This run uses the IHP SG13G2 PDK with a modified .lib file. The gates' delay, capacitance and power values were changed, so the results differ from those of the original IHP SG13G2. The other PDK files (.lef, .gds, wire RC) are unchanged.

### config.mk
export PLATFORM = ihp-sg13g2
export DESIGN_NAME = seq_recon_multiplier_8x8
export DESIGN_NICKNAME = d
export VERILOG_FILES = /design/src/rtl/seq_recon_multiplier_8x8.sv
export SDC_FILE = /design/constraint.sdc
export NUM_CORES = 1
export LEC_CHECK = 0
export BUFFER_PORTS_ARGS = -buffer_cell sg13g2_buf_2
export CAP_MARGIN = 20
export CORE_MARGIN = 22
export CORE_UTILIZATION = 60
export CTS_CLUSTER_DIAMETER = 150
export DETAILED_ROUTE_END_ITERATION = 10
export GPL_TIMING_DRIVEN = 0
export LIB_FILES = /design/modified/sg13g2_stdcell_typ_1p20V_25C.lib
export PLACE_DENSITY = 0.91
export SKIP_CTS_REPAIR_TIMING = 1
export SLEW_MARGIN = 20
export SYNTH_ARGS = -nofsm -noshare
export SYNTH_HDL_FRONTEND = slang
export SYNTH_SLANG_ARGS = --single-unit
### constraint.sdc
create_clock -name clk -period 3.8 [get_ports clk]
set_clock_uncertainty 0.2 [all_clocks]
set_input_delay 0.76 -clock clk [delete_from_list [all_inputs] [get_ports clk]]
set_output_delay 0.76 -clock clk [all_outputs]
set_load 0.01 [all_outputs]
### src/rtl/seq_recon_multiplier_8x8.sv
// seq_recon_multiplier_8x8
//
// Sequential shift-add multiplier that rebuilds a 16-bit dividend from an
// 8-bit quotient, divisor and remainder: n = q*d + r. One multiplier bit is
// consumed per cycle, LSB first, so every operation takes a fixed 8 RUN cycles.
// The lowest APPROX_COLS accumulator columns can use an approximate lower-OR
// adder cell (sum = a | b, no carry chain between those columns).
//
// Ports:
//   clk        clock
//   rst        synchronous active-high reset
//   q          quotient / multiplier operand, captured on input handshake
//   d          divisor / multiplicand, captured on input handshake
//   r          remainder, initial accumulator value (zero-extended)
//   in_valid   operands valid
//   in_ready   block can accept operands (forced low while rst is high)
//   n          reconstructed dividend, held until the next result is loaded
//   out_valid  n is valid
//   out_ready  consumer accepts n
module seq_recon_multiplier_8x8 #(
  parameter int unsigned APPROX_COLS = 0
) (
  input  logic        clk,
  input  logic        rst,
  input  logic [7:0]  q,
  input  logic [7:0]  d,
  input  logic [7:0]  r,
  input  logic        in_valid,
  output logic        in_ready,
  output logic [15:0] n,
  output logic        out_valid,
  input  logic        out_ready
);

  typedef enum logic [1:0] {StIdle, StRun, StDone} state_e;

  state_e      state;
  logic [7:0]  q_reg;
  logic [7:0]  d_reg;
  logic [15:0] acc;
  logic [2:0]  cnt;
  logic [15:0] addend;
  logic [15:0] sum;
  logic        add_en;
  logic        carry;

  assign add_en = q_reg[cnt];
  assign addend = {8'h00, d_reg} << cnt;

  // Combinational reset gate keeps in_ready low during the whole reset window.
  assign in_ready = (state == StIdle) && !rst;

  // 16-bit adder: approximate lower-OR columns below APPROX_COLS, exact full
  // adders above. Carry into the first exact column is a&b of the top
  // approximate column; carry out of bit 15 is dropped.
  always_comb begin
    sum   = '0;
    carry = 1'b0;
    for (int unsigned i = 0; i < 16; i++) begin
      if (i < APPROX_COLS) begin
        sum[i] = acc[i] | addend[i];
        carry  = acc[i] & addend[i];
      end else begin
        sum[i] = acc[i] ^ addend[i] ^ carry;
        carry  = (acc[i] & addend[i]) | (carry & (acc[i] ^ addend[i]));
      end
    end
  end

  always_ff @(posedge clk) begin
    if (rst) begin
      state     <= StIdle;
      q_reg     <= '0;
      d_reg     <= '0;
      acc       <= '0;
      cnt       <= '0;
      n         <= '0;
      out_valid <= 1'b0;
    end else begin
      unique case (state)
        StIdle: begin
          if (in_valid) begin
            q_reg <= q;
            d_reg <= d;
            acc   <= {8'h00, r};
            cnt   <= '0;
            state <= StRun;
          end
        end
        StRun: begin
          if (add_en) begin
            acc <= sum;
          end
          cnt <= cnt + 3'd1;
          if (cnt == 3'd7) begin
            n         <= add_en ? sum : acc;
            out_valid <= 1'b1;
            state     <= StDone;
          end
        end
        StDone: begin
          if (out_ready) begin
            out_valid <= 1'b0;
            state     <= StIdle;
          end
        end
        default: begin
          out_valid <= 1'b0;
          state     <= StIdle;
        end
      endcase
    end
  end

endmodule
### ihp-sg13g2_excerpts/config.mk
# From ihp-sg13g2/config.mk (excerpt)
# A value set with ?= is a default, which the design's own settings replace.
export DONT_USE_CELLS += \
sg13g2_lgcp_1 \
sg13g2_sighold \
sg13g2_slgcp_1 \
sg13g2_dfrbp_2
export IO_PLACER_V ?= Metal2
export IO_PLACER_H ?= Metal3
export MIN_ROUTING_LAYER    ?= Metal2
export MAX_ROUTING_LAYER    ?= Metal5
### ihp-sg13g2_excerpts/tech.lef
# From ihp-sg13g2/lef/sg13g2_tech.lef (excerpt)
LAYER Metal1
  TYPE ROUTING ;
  DIRECTION HORIZONTAL ;
  PITCH 0.42 ;
  WIDTH 0.16 ;
END Metal1
LAYER Metal2
  TYPE ROUTING ;
  DIRECTION VERTICAL ;
  PITCH 0.48 ;
  WIDTH 0.20 ;
END Metal2
LAYER Metal3
  TYPE ROUTING ;
  DIRECTION HORIZONTAL ;
  PITCH 0.42 ;
  WIDTH 0.20 ;
END Metal3
LAYER Metal4
  TYPE ROUTING ;
  DIRECTION VERTICAL ;
  PITCH 0.48 ;
  WIDTH 0.20 ;
END Metal4
LAYER Metal5
  TYPE ROUTING ;
  DIRECTION HORIZONTAL ;
  PITCH 0.42 ;
  WIDTH 0.20 ;
END Metal5
# From ihp-sg13g2/lef/sg13g2_stdcell.lef (excerpt)
SITE CoreSite
  CLASS CORE ;
  SIZE 0.48 BY 3.78 ;
END CoreSite
### ihp-sg13g2_excerpts/setRC.tcl
# From ihp-sg13g2/setRC.tcl (excerpt)
# kohm/um and pF/um, for estimates until the routed wires are extracted.
set_layer_rc -layer Metal2 -resistance 2.53519E-03 -capacitance 1.69121E-04
set_layer_rc -layer Metal3 -resistance 1.54329E-03 -capacitance 1.82832E-04
set_layer_rc -layer Metal4 -resistance 6.31424E-04 -capacitance 1.66454E-04
set_layer_rc -layer Metal5 -resistance 6.84051E-04 -capacitance 8.57431E-05
set_wire_rc -signal -resistance 2.07259E-03 -capacitance 1.73072E-04
set_wire_rc -clock -resistance 2.48603E-03 -capacitance 1.44812E-04
### ihp-sg13g2_excerpts/modified/cells.lib
/* modified .lib: these are not the original PDK's values */
/* An excerpt, not the whole library; the values are the modified ones that the flow read. It holds,
   for a selection of cell families, the type with the most total area after synthesis of the first
   run. Some cells of the worst setup path after synthesis of the first run are included. Some of
   that path's arcs have their delay table, with only the index points near the path's slews and
   loads. Of an arc's conditions, only those that set its delay on the path are kept. Further tables
   are examples, with their first few index points only. Other cells, attributes and tables are
   omitted. */
/* /design/modified/sg13g2_stdcell_typ_1p20V_25C.lib (modified) */
library (sg13g2_stdcell_typ_1p20V_25C) {
  delay_model : table_lookup;
  capacitive_load_unit (1,pf);
  leakage_power_unit : "1pW";
  time_unit : "1ns";
  voltage_unit : "1V";
  nom_voltage : 1.2;
  power_lut_template (POWER_7x7ds1) {
    variable_1 : input_transition_time;
    variable_2 : total_output_net_capacitance;
  }
  lu_table_template (TIMING_DELAY_7x7ds1) {
    variable_1 : input_net_transition;
    variable_2 : total_output_net_capacitance;
  }
  power_lut_template (passive_POWER_7x1ds1) {
    variable_1 : input_transition_time;
  }
  cell (sg13g2_a21oi_1) {
    area : 9.072;
    cell_leakage_power : 109.898;
    pin (Y) {
      direction : "output";
      function : "!((A1*A2)+B1)";
      internal_power () {
        related_pin : "B1";
        rise_power (POWER_7x7ds1) {
          index_1 ("0.0186, 0.0966");
          index_2 ("0.001, 0.0234, 0.039");
          values ( \
            "0.00154335, 0.00185128, 0.00182287", \
            "0.00150244, 0.00168001, 0.00171306" \
          );
        }
      }
    }
    pin (A1) {
      direction : "input";
      capacitance : 0.00385782;
      rise_capacitance : 0.00382198;
      fall_capacitance : 0.00389366;
    }
    pin (A2) {
      direction : "input";
      capacitance : 0.00390335;
      rise_capacitance : 0.00396265;
      fall_capacitance : 0.00384404;
    }
    pin (B1) {
      direction : "input";
      capacitance : 0.00368421;
      rise_capacitance : 0.00377446;
      fall_capacitance : 0.00359397;
    }
  }
  cell (sg13g2_a21oi_2) {
    area : 14.5152;
    pin (Y) {
      direction : "output";
      function : "!((A1*A2)+B1)";
      timing () {
        related_pin : "A1";
        timing_sense : negative_unate;
        timing_type : combinational;
        cell_fall (TIMING_DELAY_7x7ds1) {
          index_1 ("0.0186, 0.0966");
          index_2 ("0.001, 0.0468, 0.078");
          values ( \
            "0.0357336, 0.132293, 0.195847", \
            "0.0630867, 0.173903, 0.237914" \
          );
        }
      }
    }
    pin (A1) {
      direction : "input";
      capacitance : 0.00744069;
      rise_capacitance : 0.00737038;
      fall_capacitance : 0.00751099;
    }
    pin (A2) {
      direction : "input";
      capacitance : 0.00778276;
      rise_capacitance : 0.00789934;
      fall_capacitance : 0.00766618;
    }
    pin (B1) {
      direction : "input";
      capacitance : 0.00721934;
      rise_capacitance : 0.00740051;
      fall_capacitance : 0.00703816;
    }
  }
  cell (sg13g2_and2_1) {
    area : 9.072;
    cell_leakage_power : 238.065;
    pin (X) {
      direction : "output";
      function : "(A*B)";
      timing () {
        related_pin : "A";
        timing_sense : positive_unate;
        timing_type : combinational;
        cell_rise (TIMING_DELAY_7x7ds1) {
          index_1 ("0.0186, 0.0966, 0.174");
          index_2 ("0.001, 0.0234, 0.039");
          values ( \
            "0.0948054, 0.193167, 0.255663", \
            "0.140837, 0.24059, 0.302977", \
            "0.171044, 0.271979, 0.334689" \
          );
        }
      }
    }
    pin (A) {
      direction : "input";
      capacitance : 0.00305107;
      rise_capacitance : 0.00305324;
      fall_capacitance : 0.00304889;
    }
    pin (B) {
      direction : "input";
      capacitance : 0.00304334;
      rise_capacitance : 0.0031074;
      fall_capacitance : 0.00297929;
    }
  }
  cell (sg13g2_buf_1) {
    area : 7.2576;
    cell_leakage_power : 144.515;
    pin (X) {
      direction : "output";
      function : "A";
    }
    pin (A) {
      direction : "input";
      capacitance : 0.00303294;
      rise_capacitance : 0.00307226;
      fall_capacitance : 0.00299363;
    }
  }
  cell (sg13g2_buf_16) {
    area : 45.36;
    pin (X) {
      direction : "output";
      function : "A";
      timing () {
        related_pin : "A";
        timing_sense : positive_unate;
        timing_type : combinational;
        cell_rise (TIMING_DELAY_7x7ds1) {
          index_1 ("0.0966, 0.174");
          index_2 ("0.001, 0.3744");
          values ( \
            "0.140415, 0.253164", \
            "0.177039, 0.292812" \
          );
        }
      }
    }
    pin (A) {
      direction : "input";
      capacitance : 0.0228469;
      rise_capacitance : 0.02323;
      fall_capacitance : 0.0224638;
    }
  }
  cell (sg13g2_dfrbpq_1) {
    area : 48.9888;
    cell_leakage_power : 571.778;
    pin (Q) {
      direction : "output";
      function : "IQ";
      timing () {
        related_pin : "CLK";
        timing_sense : non_unate;
        timing_type : rising_edge;
        cell_rise (TIMING_DELAY_7x7ds1) {
          index_1 ("0.0186, 0.0966");
          index_2 ("0.001, 0.0234");
          values ( \
            "0.212584, 0.301316", \
            "0.263681, 0.353195" \
          );
        }
      }
    }
    pin (CLK) {
      direction : "input";
      capacitance : 0.00271429;
      rise_capacitance : 0.00290996;
      fall_capacitance : 0.002486;
      internal_power () {
        rise_power (passive_POWER_7x1ds1) {
          index_1 ("0.0186, 0.0966, 0.174");
          values ( \
            "0.00673855, 0.0065029, 0.00651901" \
          );
        }
      }
    }
    pin (D) {
      direction : "input";
      capacitance : 0.00139123;
      rise_capacitance : 0.00138134;
      fall_capacitance : 0.00140113;
    }
    pin (RESET_B) {
      direction : "input";
      capacitance : 0.00498493;
      rise_capacitance : 0.00499466;
      fall_capacitance : 0.00497681;
    }
    ff (IQ,IQN) {
      clear : "RESET_B'";
      clocked_on : "CLK";
      next_state : "D";
    }
  }
  cell (sg13g2_inv_1) {
    area : 5.4432;
    cell_leakage_power : 60.4831;
    pin (Y) {
      direction : "output";
      function : "!(A)";
      timing () {
        related_pin : "A";
        timing_sense : negative_unate;
        timing_type : combinational;
        cell_rise (TIMING_DELAY_7x7ds1) {
          index_1 ("0.0186, 0.0966, 0.174");
          index_2 ("0.001, 0.0234");
          values ( \
            "0.0252946, 0.104423", \
            "0.0489951, 0.156676", \
            "0.0608349, 0.198067" \
          );
        }
      }
    }
    pin (A) {
      direction : "input";
      capacitance : 0.00295347;
      rise_capacitance : 0.00300678;
      fall_capacitance : 0.00290018;
    }
  }
  cell (sg13g2_mux2_1) {
    area : 18.144;
    cell_leakage_power : 211.852;
    pin (X) {
      direction : "output";
      function : "(!S*A0)+(S*A1)";
    }
    pin (A0) {
      direction : "input";
      capacitance : 0.00264152;
      rise_capacitance : 0.00268186;
      fall_capacitance : 0.00260118;
    }
    pin (A1) {
      direction : "input";
      capacitance : 0.00274038;
      rise_capacitance : 0.00278056;
      fall_capacitance : 0.0027002;
    }
    pin (S) {
      direction : "input";
      capacitance : 0.00479779;
      rise_capacitance : 0.00484176;
      fall_capacitance : 0.00475383;
    }
  }
  cell (sg13g2_mux2_2) {
    area : 19.9584;
    pin (X) {
      direction : "output";
      function : "(!S*A0)+(S*A1)";
      timing () {
        related_pin : "S";
        timing_sense : negative_unate;
        timing_type : combinational;
        when : "(A0 * !A1)";
        cell_fall (TIMING_DELAY_7x7ds1) {
          index_1 ("0.0186, 0.0966, 0.174");
          index_2 ("0.001, 0.0468, 0.078");
          values ( \
            "0.251137, 0.37453, 0.434246", \
            "0.303508, 0.427296, 0.486705", \
            "0.33696, 0.460443, 0.520114" \
          );
        }
      }
    }
    pin (A0) {
      direction : "input";
      capacitance : 0.00263348;
      rise_capacitance : 0.00267097;
      fall_capacitance : 0.00259597;
    }
    pin (A1) {
      direction : "input";
      capacitance : 0.00273151;
      rise_capacitance : 0.00276914;
      fall_capacitance : 0.00269388;
    }
    pin (S) {
      direction : "input";
      capacitance : 0.00479007;
      rise_capacitance : 0.00483417;
      fall_capacitance : 0.00474596;
    }
  }
  cell (sg13g2_nand2_1) {
    area : 7.2576;
    cell_leakage_power : 138.118;
    pin (Y) {
      direction : "output";
      function : "!(A*B)";
      timing () {
        related_pin : "A";
        timing_sense : negative_unate;
        timing_type : combinational;
        cell_fall (TIMING_DELAY_7x7ds1) {
          index_1 ("0.0966, 0.174");
          index_2 ("0.001, 0.0234");
          values ( \
            "0.081514, 0.255022", \
            "0.10129, 0.309845" \
          );
        }
      }
      internal_power () {
        related_pin : "B";
        rise_power (POWER_7x7ds1) {
          index_1 ("0.0186, 0.0966");
          index_2 ("0.001, 0.0234, 0.039");
          values ( \
            "0.00136189, 0.00146489, 0.00144766", \
            "0.00125538, 0.00136985, 0.00137348" \
          );
        }
      }
    }
    pin (A) {
      direction : "input";
      capacitance : 0.00378057;
      rise_capacitance : 0.00383521;
      fall_capacitance : 0.00372593;
    }
    pin (B) {
      direction : "input";
      capacitance : 0.00390134;
      rise_capacitance : 0.0040558;
      fall_capacitance : 0.00374686;
    }
  }
  cell (sg13g2_nor2_1) {
    area : 7.2576;
    cell_leakage_power : 77.9481;
    pin (Y) {
      direction : "output";
      function : "!(A+B)";
    }
    pin (A) {
      direction : "input";
      capacitance : 0.00291905;
      rise_capacitance : 0.00289169;
      fall_capacitance : 0.00294641;
    }
    pin (B) {
      direction : "input";
      capacitance : 0.0028023;
      rise_capacitance : 0.00287306;
      fall_capacitance : 0.00273153;
    }
  }
  cell (sg13g2_nor4_2) {
    area : 21.7728;
    pin (Y) {
      direction : "output";
      function : "!(A+B+C+D)";
      timing () {
        related_pin : "B";
        timing_sense : negative_unate;
        timing_type : combinational;
        cell_rise (TIMING_DELAY_7x7ds1) {
          index_1 ("0.0186, 0.0966, 0.174, 0.3294");
          index_2 ("0.001, 0.0468");
          values ( \
            "0.152155, 0.545129", \
            "0.188434, 0.583308", \
            "0.212046, 0.613673", \
            "0.24458, 0.671252" \
          );
        }
      }
    }
    pin (A) {
      direction : "input";
      capacitance : 0.00552852;
      rise_capacitance : 0.00546466;
      fall_capacitance : 0.00559238;
    }
    pin (B) {
      direction : "input";
      capacitance : 0.00548847;
      rise_capacitance : 0.00547182;
      fall_capacitance : 0.00550512;
    }
    pin (C) {
      direction : "input";
      capacitance : 0.00544518;
      rise_capacitance : 0.00547214;
      fall_capacitance : 0.00541821;
    }
    pin (D) {
      direction : "input";
      capacitance : 0.00531261;
      rise_capacitance : 0.00548993;
      fall_capacitance : 0.00513529;
    }
  }
  cell (sg13g2_o21ai_1) {
    area : 9.072;
    cell_leakage_power : 224.153;
    pin (Y) {
      direction : "output";
      function : "!((A1+A2)*B1)";
      timing () {
        related_pin : "A1";
        timing_sense : negative_unate;
        timing_type : combinational;
        cell_rise (TIMING_DELAY_7x7ds1) {
          index_1 ("0.0186, 0.0966, 0.174");
          index_2 ("0.001, 0.0234, 0.039");
          values ( \
            "0.102267, 0.342149, 0.506406", \
            "0.145883, 0.391729, 0.556418", \
            "0.174243, 0.43416, 0.599452" \
          );
        }
      }
    }
    pin (A1) {
      direction : "input";
      capacitance : 0.00387728;
      rise_capacitance : 0.00398381;
      fall_capacitance : 0.00377076;
    }
    pin (A2) {
      direction : "input";
      capacitance : 0.00384169;
      rise_capacitance : 0.00405667;
      fall_capacitance : 0.00362671;
    }
    pin (B1) {
      direction : "input";
      capacitance : 0.00369107;
      rise_capacitance : 0.00379456;
      fall_capacitance : 0.00358759;
    }
  }
  cell (sg13g2_or2_1) {
    area : 9.072;
    cell_leakage_power : 167.747;
    pin (X) {
      direction : "output";
      function : "(A+B)";
    }
    pin (A) {
      direction : "input";
      capacitance : 0.00232062;
      rise_capacitance : 0.00231174;
      fall_capacitance : 0.0023295;
    }
    pin (B) {
      direction : "input";
      capacitance : 0.00215929;
      rise_capacitance : 0.00220802;
      fall_capacitance : 0.00211055;
    }
  }
  cell (sg13g2_or4_1) {
    area : 14.5152;
    pin (X) {
      direction : "output";
      function : "(A+B+C+D)";
      timing () {
        related_pin : "B";
        timing_sense : positive_unate;
        timing_type : combinational;
        cell_fall (TIMING_DELAY_7x7ds1) {
          index_1 ("0.0186, 0.0966");
          index_2 ("0.001, 0.0234");
          values ( \
            "0.244789, 0.362148", \
            "0.280599, 0.39817" \
          );
        }
      }
    }
    pin (A) {
      direction : "input";
      capacitance : 0.00243258;
      rise_capacitance : 0.00244496;
      fall_capacitance : 0.0024202;
    }
    pin (B) {
      direction : "input";
      capacitance : 0.00234732;
      rise_capacitance : 0.00238032;
      fall_capacitance : 0.00231434;
    }
    pin (C) {
      direction : "input";
      capacitance : 0.00231653;
      rise_capacitance : 0.00236445;
      fall_capacitance : 0.00226861;
    }
    pin (D) {
      direction : "input";
      capacitance : 0.00223935;
      rise_capacitance : 0.00233738;
      fall_capacitance : 0.00214133;
    }
  }
  cell (sg13g2_tiehi) {
    area : 7.2576;
    cell_leakage_power : 84.1958;
    pin (L_HI) {
      direction : "output";
      function : "1";
    }
  }
  cell (sg13g2_xnor2_1) {
    area : 14.5152;
    cell_leakage_power : 218.139;
    pin (Y) {
      direction : "output";
      function : "!(A^B)";
      timing () {
        related_pin : "A";
        timing_sense : non_unate;
        timing_type : combinational;
        cell_rise (TIMING_DELAY_7x7ds1) {
          index_1 ("0.0186, 0.0966");
          index_2 ("0.001, 0.0234, 0.039");
          values ( \
            "0.069627, 0.238611, 0.353724", \
            "0.10488, 0.279786, 0.395365" \
          );
        }
      }
    }
    pin (A) {
      direction : "input";
      capacitance : 0.00736454;
      rise_capacitance : 0.00740802;
      fall_capacitance : 0.00732107;
    }
    pin (B) {
      direction : "input";
      capacitance : 0.00666569;
      rise_capacitance : 0.00669359;
      fall_capacitance : 0.00663778;
    }
  }
}
Results with the modified .lib:
## The excerpt's cells in the synthesized netlist of the first run

Cells by type:

| cell | count | area of all instances (sq um) |
|---|---|---|
| dfrbpq_1 | 54 | 2645.4 |
| nand2_1 | 71 | 515.3 |
| a21oi_1 | 48 | 435.5 |
| nor2_1 | 51 | 370.1 |
| o21ai_1 | 34 | 308.4 |
| mux2_1 | 15 | 272.2 |
| buf_1 | 22 | 159.7 |
| xnor2_1 | 10 | 145.2 |
| and2_1 | 14 | 127.0 |
| nor4_2 | 4 | 87.1 |
| or2_1 | 9 | 81.6 |
| inv_1 | 13 | 70.8 |
| buf_16 | 1 | 45.4 |
| or4_1 | 3 | 43.5 |
| a21oi_2 | 2 | 29.0 |
| mux2_2 | 1 | 20.0 |
| tiehi | 1 | 7.3 |
| other types (24) | 114 | 1416.6 |
| all cells | 467 | 6779.9 |

## Cell delays on the worst setup path before layout of the first run

No wires, ideal clock.

| launch | value |
|---|---|
| path type | register to register |
| clock arrival at the launching flip-flop | 0.0000 ns |

Arc by arc:

| cell | arc | edges | input slew (ns) | fanout | load (pF) | cell delay (ns) | arrival at the output (ns) |
|---|---|---|---|---|---|---|---|
| dfrbpq_1 | CLK to Q | rise to rise | 0.0000 | 1 | 0.0232 | 0.2883 | 0.2883 |
| buf_16 | A to X | rise to rise | 0.1394 | 9 | 0.0368 | 0.1716 | 0.4599 |
| mux2_2 | S to X | rise to fall | 0.0432 | 4 | 0.0128 | 0.2996 | 0.7595 |
| mux4_1 | A3 to X | fall to fall | 0.0814 | 4 | 0.0159 | 0.3927 | 1.1522 |
| nand2_2 | B to Y | fall to rise | 0.1228 | 4 | 0.0158 | 0.1274 | 1.2796 |
| nand2_1 | A to Y | rise to fall | 0.0974 | 1 | 0.0055 | 0.1167 | 1.3963 |
| nor4_2 | B to Y | fall to rise | 0.0878 | 4 | 0.0144 | 0.3001 | 1.6964 |
| a21o_2 | B1 to X | rise to rise | 0.2744 | 4 | 0.0225 | 0.1738 | 1.8703 |
| a21oi_2 | A1 to Y | rise to fall | 0.0653 | 2 | 0.0052 | 0.0618 | 1.9321 |
| or4_1 | B to X | fall to fall | 0.0584 | 3 | 0.0106 | 0.3132 | 2.2453 |
| nand4_1 | B to Y | fall to rise | 0.0895 | 2 | 0.0079 | 0.1247 | 2.3700 |
| a22oi_1 | B2 to Y | rise to fall | 0.1145 | 6 | 0.0188 | 0.1537 | 2.5238 |
| nor4_2 | B to Y | fall to rise | 0.1397 | 2 | 0.0095 | 0.2752 | 2.7989 |
| nor4_2 | C to Y | rise to fall | 0.2184 | 1 | 0.0056 | 0.1269 | 2.9258 |
| nor3_2 | A to Y | fall to rise | 0.0930 | 1 | 0.0014 | 0.1365 | 3.0623 |

| at the end point | value |
|---|---|
| arrival time | 3.0623 ns |
| required time | 3.4141 ns |
| setup slack | 0.3518 ns |

Results with the modified .lib:
==> key figures, run 1 <==
Clocking
  – Maximum clock path buffer count: 2
  – CTS Sinks: 54
  – Total CTS buffers: 9
  – Worst-path clk slew: ~0.080 ns
  – CTS tree: done
  – H-tree level count: 3
  – Clock Latency Late Sink: roughly 0.42 ns
  – Clock root buffer: buf_4

Die
  – Top Ports: 46
  – Starting Density: between 60% and 70%
  – Placeable Area: 10800 um^2
  – Tapcells: 0
  – Row cnt: 27
  – Die Y-Extent: ~150 um
  – Die area: approximately 23000 um^2
  – DIE WIDTH: ~150 um

STA
  – Setup violations, final: 6
  – FMAX: roughly 250 MHz
  – Final worst setup slack: -0.149 ns
  – Post-route minimum period: 3.95 ns
  – Relative slew slack: 77.6%
  – Pins over their fanout limit: 0
  – Worst Max-Slew Pin Slew: between 0.5 and 0.6 ns
  – Worst hold margin: approximately 0.23 ns
  – Part of the cycle the worst path needs: 104%
  – Setup repair after global routing missed its margin: yes
  – Final Hold Fails: 0
  – Final slew viol count: 0

Route
  – Total iterations of the first detailed-routing run: 4
  – Routed Antenna Nets: 0
  – Iter 0 DRT Violations: roughly 450
  – Drt wl/cell: 25.7 um
  – DRT Wirelength: 16000 um
  – Vias per cell: around 6.4
  – Drt drc: 0
  – Vias: roughly 4000

Synth
  – Syn Std Cell Area: approximately 6800 um^2
  – Cell count after synthesis: approximately 470
  – Synth area leaders: dfrbpq_1 (39%), nand2_1 (7.6%), a21oi_1 (6.4%), nor2_1 (5.5%), o21ai_1 (4.5%)
  – Syn Area/Cell: 14.5 um^2
  – Top-area cell type share of the netlist area: roughly two fifths
  – Synth warnings: 1
  – Synth Register Bits: 54
  – Area leader, netlist: dfrbpq_1
  – Sequential area share after synthesis: between 30 and 40%
  – Unique masters post-synth: ~40

Global route
  – Antenna violations before repair: 0
  – Vias in the first global route: approximately 3700
  – GRT Util Overall: a little under a tenth
  – Busiest layer in global routing: Metal2
  – Grt ovf: 0
  – GRT Metal2 Usage: 25.3%
  – First-pass GRT wire length: 23600 um
  – Largest net degree at the start of global routing: 9
  – GRT Metal4 Usage: less than 1%
  – GR Util Metal3: a little over an eighth

Setup path
  – Worst Setup End Kind: flop
  – Worst Path Max Fanout: 8
  – Reg-to-Reg End: n[15]
  – FF-to-FF path depth: 15
  – Reg2Reg Launch Point: cnt[2]
  – CP Data Arrival Time: 4.00 ns
  – Reg2Reg Setup Slack: -0.15 ns
  – CP Class: flop to flop
  – CP required: between 3 and 4 ns
  – Worst setup SP type: flop

Place
  – IO Port Bufs: 45
  – Post-DP HPWL: approximately 12000 um
  – Placer congestion estimate: 0.519
  – DP Area: 7760 um^2

Worst hold path
  – Hold Path Sink: n[7]
  – Origin of the worst min-delay path: n[7]
  – Hold depth: 2
  – Min-delay worst type: flop to flop

Layout
  – # diodes: 0
  – Fin nets: ~650
  – Layout cell share with drive strength beyond 1: 16.2%
  – Largest regs: acc (16), n (16)
  – Synth-to-Final Area Change: 21.5%
  – Final instance area: around 8200 um^2

Power
  – Leak Pwr: approximately 0.28 uW
  – Max VDD drop: roughly 1.9 mV
  – Power Dens Cells: approximately 100 nW/um^2

Outcome
  – Status: complete, but fails checks
  – Failing checks: negative setup slack

Job
  – Max cap viols: 0
cells in the final DEF, fill, tap and decap left out, types with 10 or more instances in the layout:
cell type / Yosys / routed
a21oi_1: 48 / 44
a22oi_1: 13 / 13
and2_1: 14 / 14
buf_1: 22 / 60
buf_2: 4 / 53
buf_4: 2 / 12
dfrbpq_1: 54 / 50
inv_1: 13 / 15
mux2_1: 15 / 14
nand2_1: 71 / 71
nor2_1: 51 / 48
nor2b_1: 11 / 11
nor3_1: 16 / 14
o21ai_1: 34 / 34
tiehi: 1 / 54
xnor2_1: 10 / 10
worst max-delay path, cell delays in order, from the launching register on:
cell and delay (ns):
dfrbpq_2 0.30, buf_8 0.15, mux2_2 0.31, mux4_1 0.42
or2_1 0.22, nand4_1 0.15, nand3b_1 0.25, a21o_2 0.23
a22oi_1 0.11, or3_2 0.20, nand4_1 0.29, a22oi_1 0.35
buf_1 0.22, nor3_2 0.08, o21ai_1 0.22, a21oi_2 0.08
report_power, final:
| part | internal, uW | total [uW] | switching [uW] |
|---|---|---|---|
| Combinational | 53.2 | 149 | 95.5 |
| Sequential | 477 | 492 | 14.9 |
| Clock | 77.6 | 208 | 131 |
| Total | 608 | 850 | 241 |
cell type report:
class	count	area (um^2)
buffer	29	267
clock buffer	9	131
clock inverter	2	10.9
fill	494	2590
inverter	15	88.9
multi-input combinational	366	3770
sequential	54	2650
tie	54	392
timing repair buffer	95	925
worst max path at each step:
stage              end  slack [ns]    from
6_report         n[15]       -0.15  cnt[2]
2_1_floorplan    n[14]        0.35  cnt[2]
5_1_grt        acc[15]       -0.39  cnt[0]
3_3_place_gp     n[14]        0.04  cnt[2]
4_1_cts        acc[14]       -0.55  cnt[2]
3_5_place_dp   acc[14]       -0.51  cnt[2]
Yosys cell counts, drive strengths merged:
cell,n
nor2,52
nand2b,9
nor4,8
nand4,9
and4,1
or4,3
nand2,72
nor3,17
mux4,6
o21ai,34
xor2,9
dfrbpq,54
nor2b,11
inv,15
or3,3
mux2,16
nand3b,2
or2,9
xnor2,10
tiehi,1
nand3,9
a21oi,50
and2,14
a22oi,13
buf,31
a21o,3
a221oi,3
and3,3
through the flow:
step	instances	setup slack, ns	util (%)	setup TNS (ns)	power (uW)
2_1_floorplan	520	0.352	-	0	588
3_3_place_gp	565	0.0423	70.0	0	620
3_5_place_dp	591	-0.511	71.7	-5.09	634
4_1_cts	602	-0.554	73.0	-5.67	838
5_1_grt	624	-0.386	76.1	-2.09	889
6_report	624	-0.149	76.1	-0.548	850
layer usage:
| layer | up-vias | routed length, um | share of wire (%) |
|---|---|---|---|
| Metal2 | 1767 | 7890 | 49 |
| Metal5 | - | 69 | 0.43 |
| Metal1 | 1917 | - | - |
| Metal4 | 13 | 1830 | 11 |
| Metal3 | 292 | 6240 | 39 |
cell families after synthesis:
kind of cell / share of synthesized area, %
multiplexers: 7.68
buffers and inverters: 5.94
flip-flops: 39.0
other: 0.107
AO/OA/AOI/OAI: 14.7
XOR/XNOR: 4.07
AND/OR/NAND/NOR: 28.5
(Power assumes the default switching activity.)
==> inputs of run 2 (changes only) <==
--- a/config.mk
+++ b/config.mk
@@ -13,7 +13,7 @@
 export DETAILED_ROUTE_END_ITERATION = 10
 export GPL_TIMING_DRIVEN = 0
 export LIB_FILES = /design/modified/sg13g2_stdcell_typ_1p20V_25C.lib
-export PLACE_DENSITY = 0.91
+export PLACE_DENSITY = 0.83
 export SKIP_CTS_REPAIR_TIMING = 1
 export SLEW_MARGIN = 20
 export SYNTH_ARGS = -nofsm -noshare
==> constraint.sdc (replaced) <==
create_clock -name clk -period 4.2 [get_ports clk]
set_clock_uncertainty 0.2 [all_clocks]
set_input_delay 0.84 -clock clk [delete_from_list [all_inputs] [get_ports clk]]
set_output_delay 0.84 -clock clk [all_outputs]
set_load 0.01 [all_outputs]
Results with the modified .lib:
==> run 2 against run 1 <==
Compared with the run above: the flow now finishes without violations; sequential share of layout area up 0.73 points; non-clock buffer count fell by 8; first-iteration DRC count is 22% lower; global-route usage shrank 0.32 points; cell count shrank 1.3%; utilization decreased by 1.8 points; critical path depth is the same; worst hold slack gained 0.00092 ns; cell area fell by 2.4%; maximum frequency decreased by 0.49%; die area unchanged.
==> key figures, run 2 (synthesis gave the netlist of run 1 again) <==
STA
  – Part of the cycle the worst path needs: 94.5% (-9.4 points)
  – Worst hold margin: 0.226 ns (+0.000922 ns)
  – Worst Max-Slew Pin Slew: 0.564 ns (+0.00113 ns)
  – Post-route minimum period: 3.97 ns (+0.0196 ns)
  – Setup violations, final: 0 (-6)
  – Final Hold Fails: 0 (unchanged)
  – Relative slew slack: 77.5% (about the same)
  – Setup TNS: 0 ns (+0.548 ns)
  – Final slew viol count: 0 (unchanged)
  – FMAX: 252 MHz (-0.49%)
  – Pins over their fanout limit: 0 (unchanged)

Global route
  – GRT Util Overall: 9.07% (-0.32 points)
  – Largest net degree at the start of global routing: 9 (unchanged)
  – First-pass GRT wire length: 22800 um (-3.3%)
  – Grt ovf: 0 (unchanged)
  – Vias in the first global route: 3495 (-5.8%)
  – Antenna violations before repair: 0 (unchanged)

Setup path
  – Worst Setup End Kind: flop
  – CP Data Arrival Time: 3.97 ns (-0.03 ns)
  – Slowest cell on the critical path: nand4_1
  – Top delay family on crit path: simple AND/OR/NAND/NOR gates
  – Worst setup SP type: flop
  – Cells along the critical path: buf_8 > buf_2 > and2_1 > nand4_1 > nand4_1 > nand4_1 > nand3b_1 > a21o_2 > a21oi_2 > or4_1 > and4_1 > o21ai_1 > a21oi_1 > o21ai_1 > nand3_1
  – Worst Path Max Fanout: 8 (unchanged)
  – CP Class: flop to flop
  – Worst path most repeated cell: nand4_1
  – CP peak stage delay: 0.37 ns (-0.05 ns)
  – Reg2Reg Setup Slack: 0.23 ns (+0.38 ns)
  – Buffers & Inverters on Critical Path: 2 (unchanged)
  – CP required: 4.21 ns (+0.36 ns)

Clocking
  – Total CTS buffers: 9 (unchanged)
  – H-tree level count: 3 (unchanged)
  – Maximum clock path buffer count: 2 (unchanged)
  – CTS tree: done
  – Clock root buffer: buf_4
  – Worst-path clk slew: 0.09 ns (about the same)
  – CTS Sinks: 54 (unchanged)
  – Clock Latency Late Sink: 0.40 ns (-0.02 ns)

Route
  – Drt drc: 0 (unchanged)
  – DRT Wirelength: 15100 um (-5.7%)
  – Total iterations of the first detailed-routing run: 5 (+1)
  – Routed Antenna Nets: 0 (unchanged)
  – Vias: 3830 (-4.0%)
  – Drt wl/cell: 24.5 um (-4.5%)
  – Vias per cell: 6.22 (-2.7%)
  – Iter 0 DRT Violations: 354 (-22%)

Place
  – Placer congestion estimate: 0.499 (-3.8%)
  – IO Port Bufs: 45 (unchanged)
  – Post-DP HPWL: 11800 um (-3.8%)

Layout
  – Register area: 2650 um^2 (-0.14%)
  – Layout cell share with drive strength beyond 1: 14.6% (-1.6 points)
  – Synth-to-Final Area Change: 18.7%
  – Utilization after layout: 74.3% (-1.8 points)
  – Multi-input gate area in the final layout: 3740 um^2 (-0.96%)
  – Commonest non-fill, non-tap cell in the layout: nand2_1
  – FILL cells: 529 (+7.1%)
  – Commonest non-fill, non-tap cells in the layout: nand2_1 (70), buf_1 (55), tiehi (54)
  – Largest regs: acc (16), n (16)
  – # diodes: 0 (unchanged)
  – Fin nets: 644 (-1.2%)

Die
  – Starting Density: 62.6% (unchanged)
  – Die Y-Extent: 150 um (unchanged)
  – Top Ports: 46 (unchanged)
  – Placeable Area: 10800 um^2 (unchanged)
  – Tapcells: 0 (unchanged)
  – Die area: 22600 um^2 (unchanged)
  – Row cnt: 27 (unchanged)
  – DIE WIDTH: 150 um (unchanged)

Power
  – Max VDD drop: 1.22 mV (-35%)
  – Leak Pwr: 0.283 uW (+2.6%)
  – Tot Pwr: 764 uW (-10%)
  – Power Dens Cells: 94.9 nW/um^2 (-7.9%)

Outcome
  – Status: completed

Worst hold path
  – Min-delay worst type: flop to flop

Job
  – Max cap viols: 0 (unchanged)
-- run 2: cell count changes in the layout (fill, tap and decap cells not counted), moves of 2 or more --
cell,delta
buf_4,+2
a21oi_2,-4
nor3_1,+2
a21oi_1,+4
buf_1,-5
dfrbpq_1,+2
nor3_2,-2
buf_16,-2
dfrbpq_2,-2
buf_8,-2
-- run 2: through the flow --
stage	cell area, um^2	std cells	worst slack [ns]
5_1_grt	8050	616	-0.0436
3_5_place_dp	7760	591	-0.225
3_3_place_gp	7570	565	0.404
2_1_floorplan	7170	520	0.752
4_1_cts	7900	602	-0.268
6_report	8050	616	0.232
-- run 2: tightest hold or removal path, cell delays in order (launching register included) --
cell	delay [ns]
dfrbpq_1	0.28
a21oi_1	0.07
nor2_1	0.04
-- run 2: layout make-up --
type,count,share of cell area [%]
clock buffer,9,1.62
clock inverter,2,0.135
tie,54,4.87
multi-input combinational,366,46.4
inverter,15,1.10
sequential,54,32.9
timing repair buffer,86,9.52
buffer,30,3.38
-- run 2: path summary, 6_finish.rpt --
kind / start / to / cells after the start
setup / recovery: cnt[1] / acc[14] / 15
hold / removal: n[7] / n[7] / 2
setup reg to reg: cnt[1] / acc[14] / 15
hold reg to reg: n[7] / n[7] / 2
-- run 2: routing by layer --
metal   vias up  routed length, um  track usage [%]
Metal1     1908                  -                -
Metal3      208               5830             12.3
Metal4        7               1490            0.943
Metal2     1707               7730             24.7
Metal5        -                 54                0
-- run 2: power breakdown --
group	switching, uW	internal [uW]
combinational	82.7	44.4
sequential	12.5	431
clock	122	70.3
total	217	546
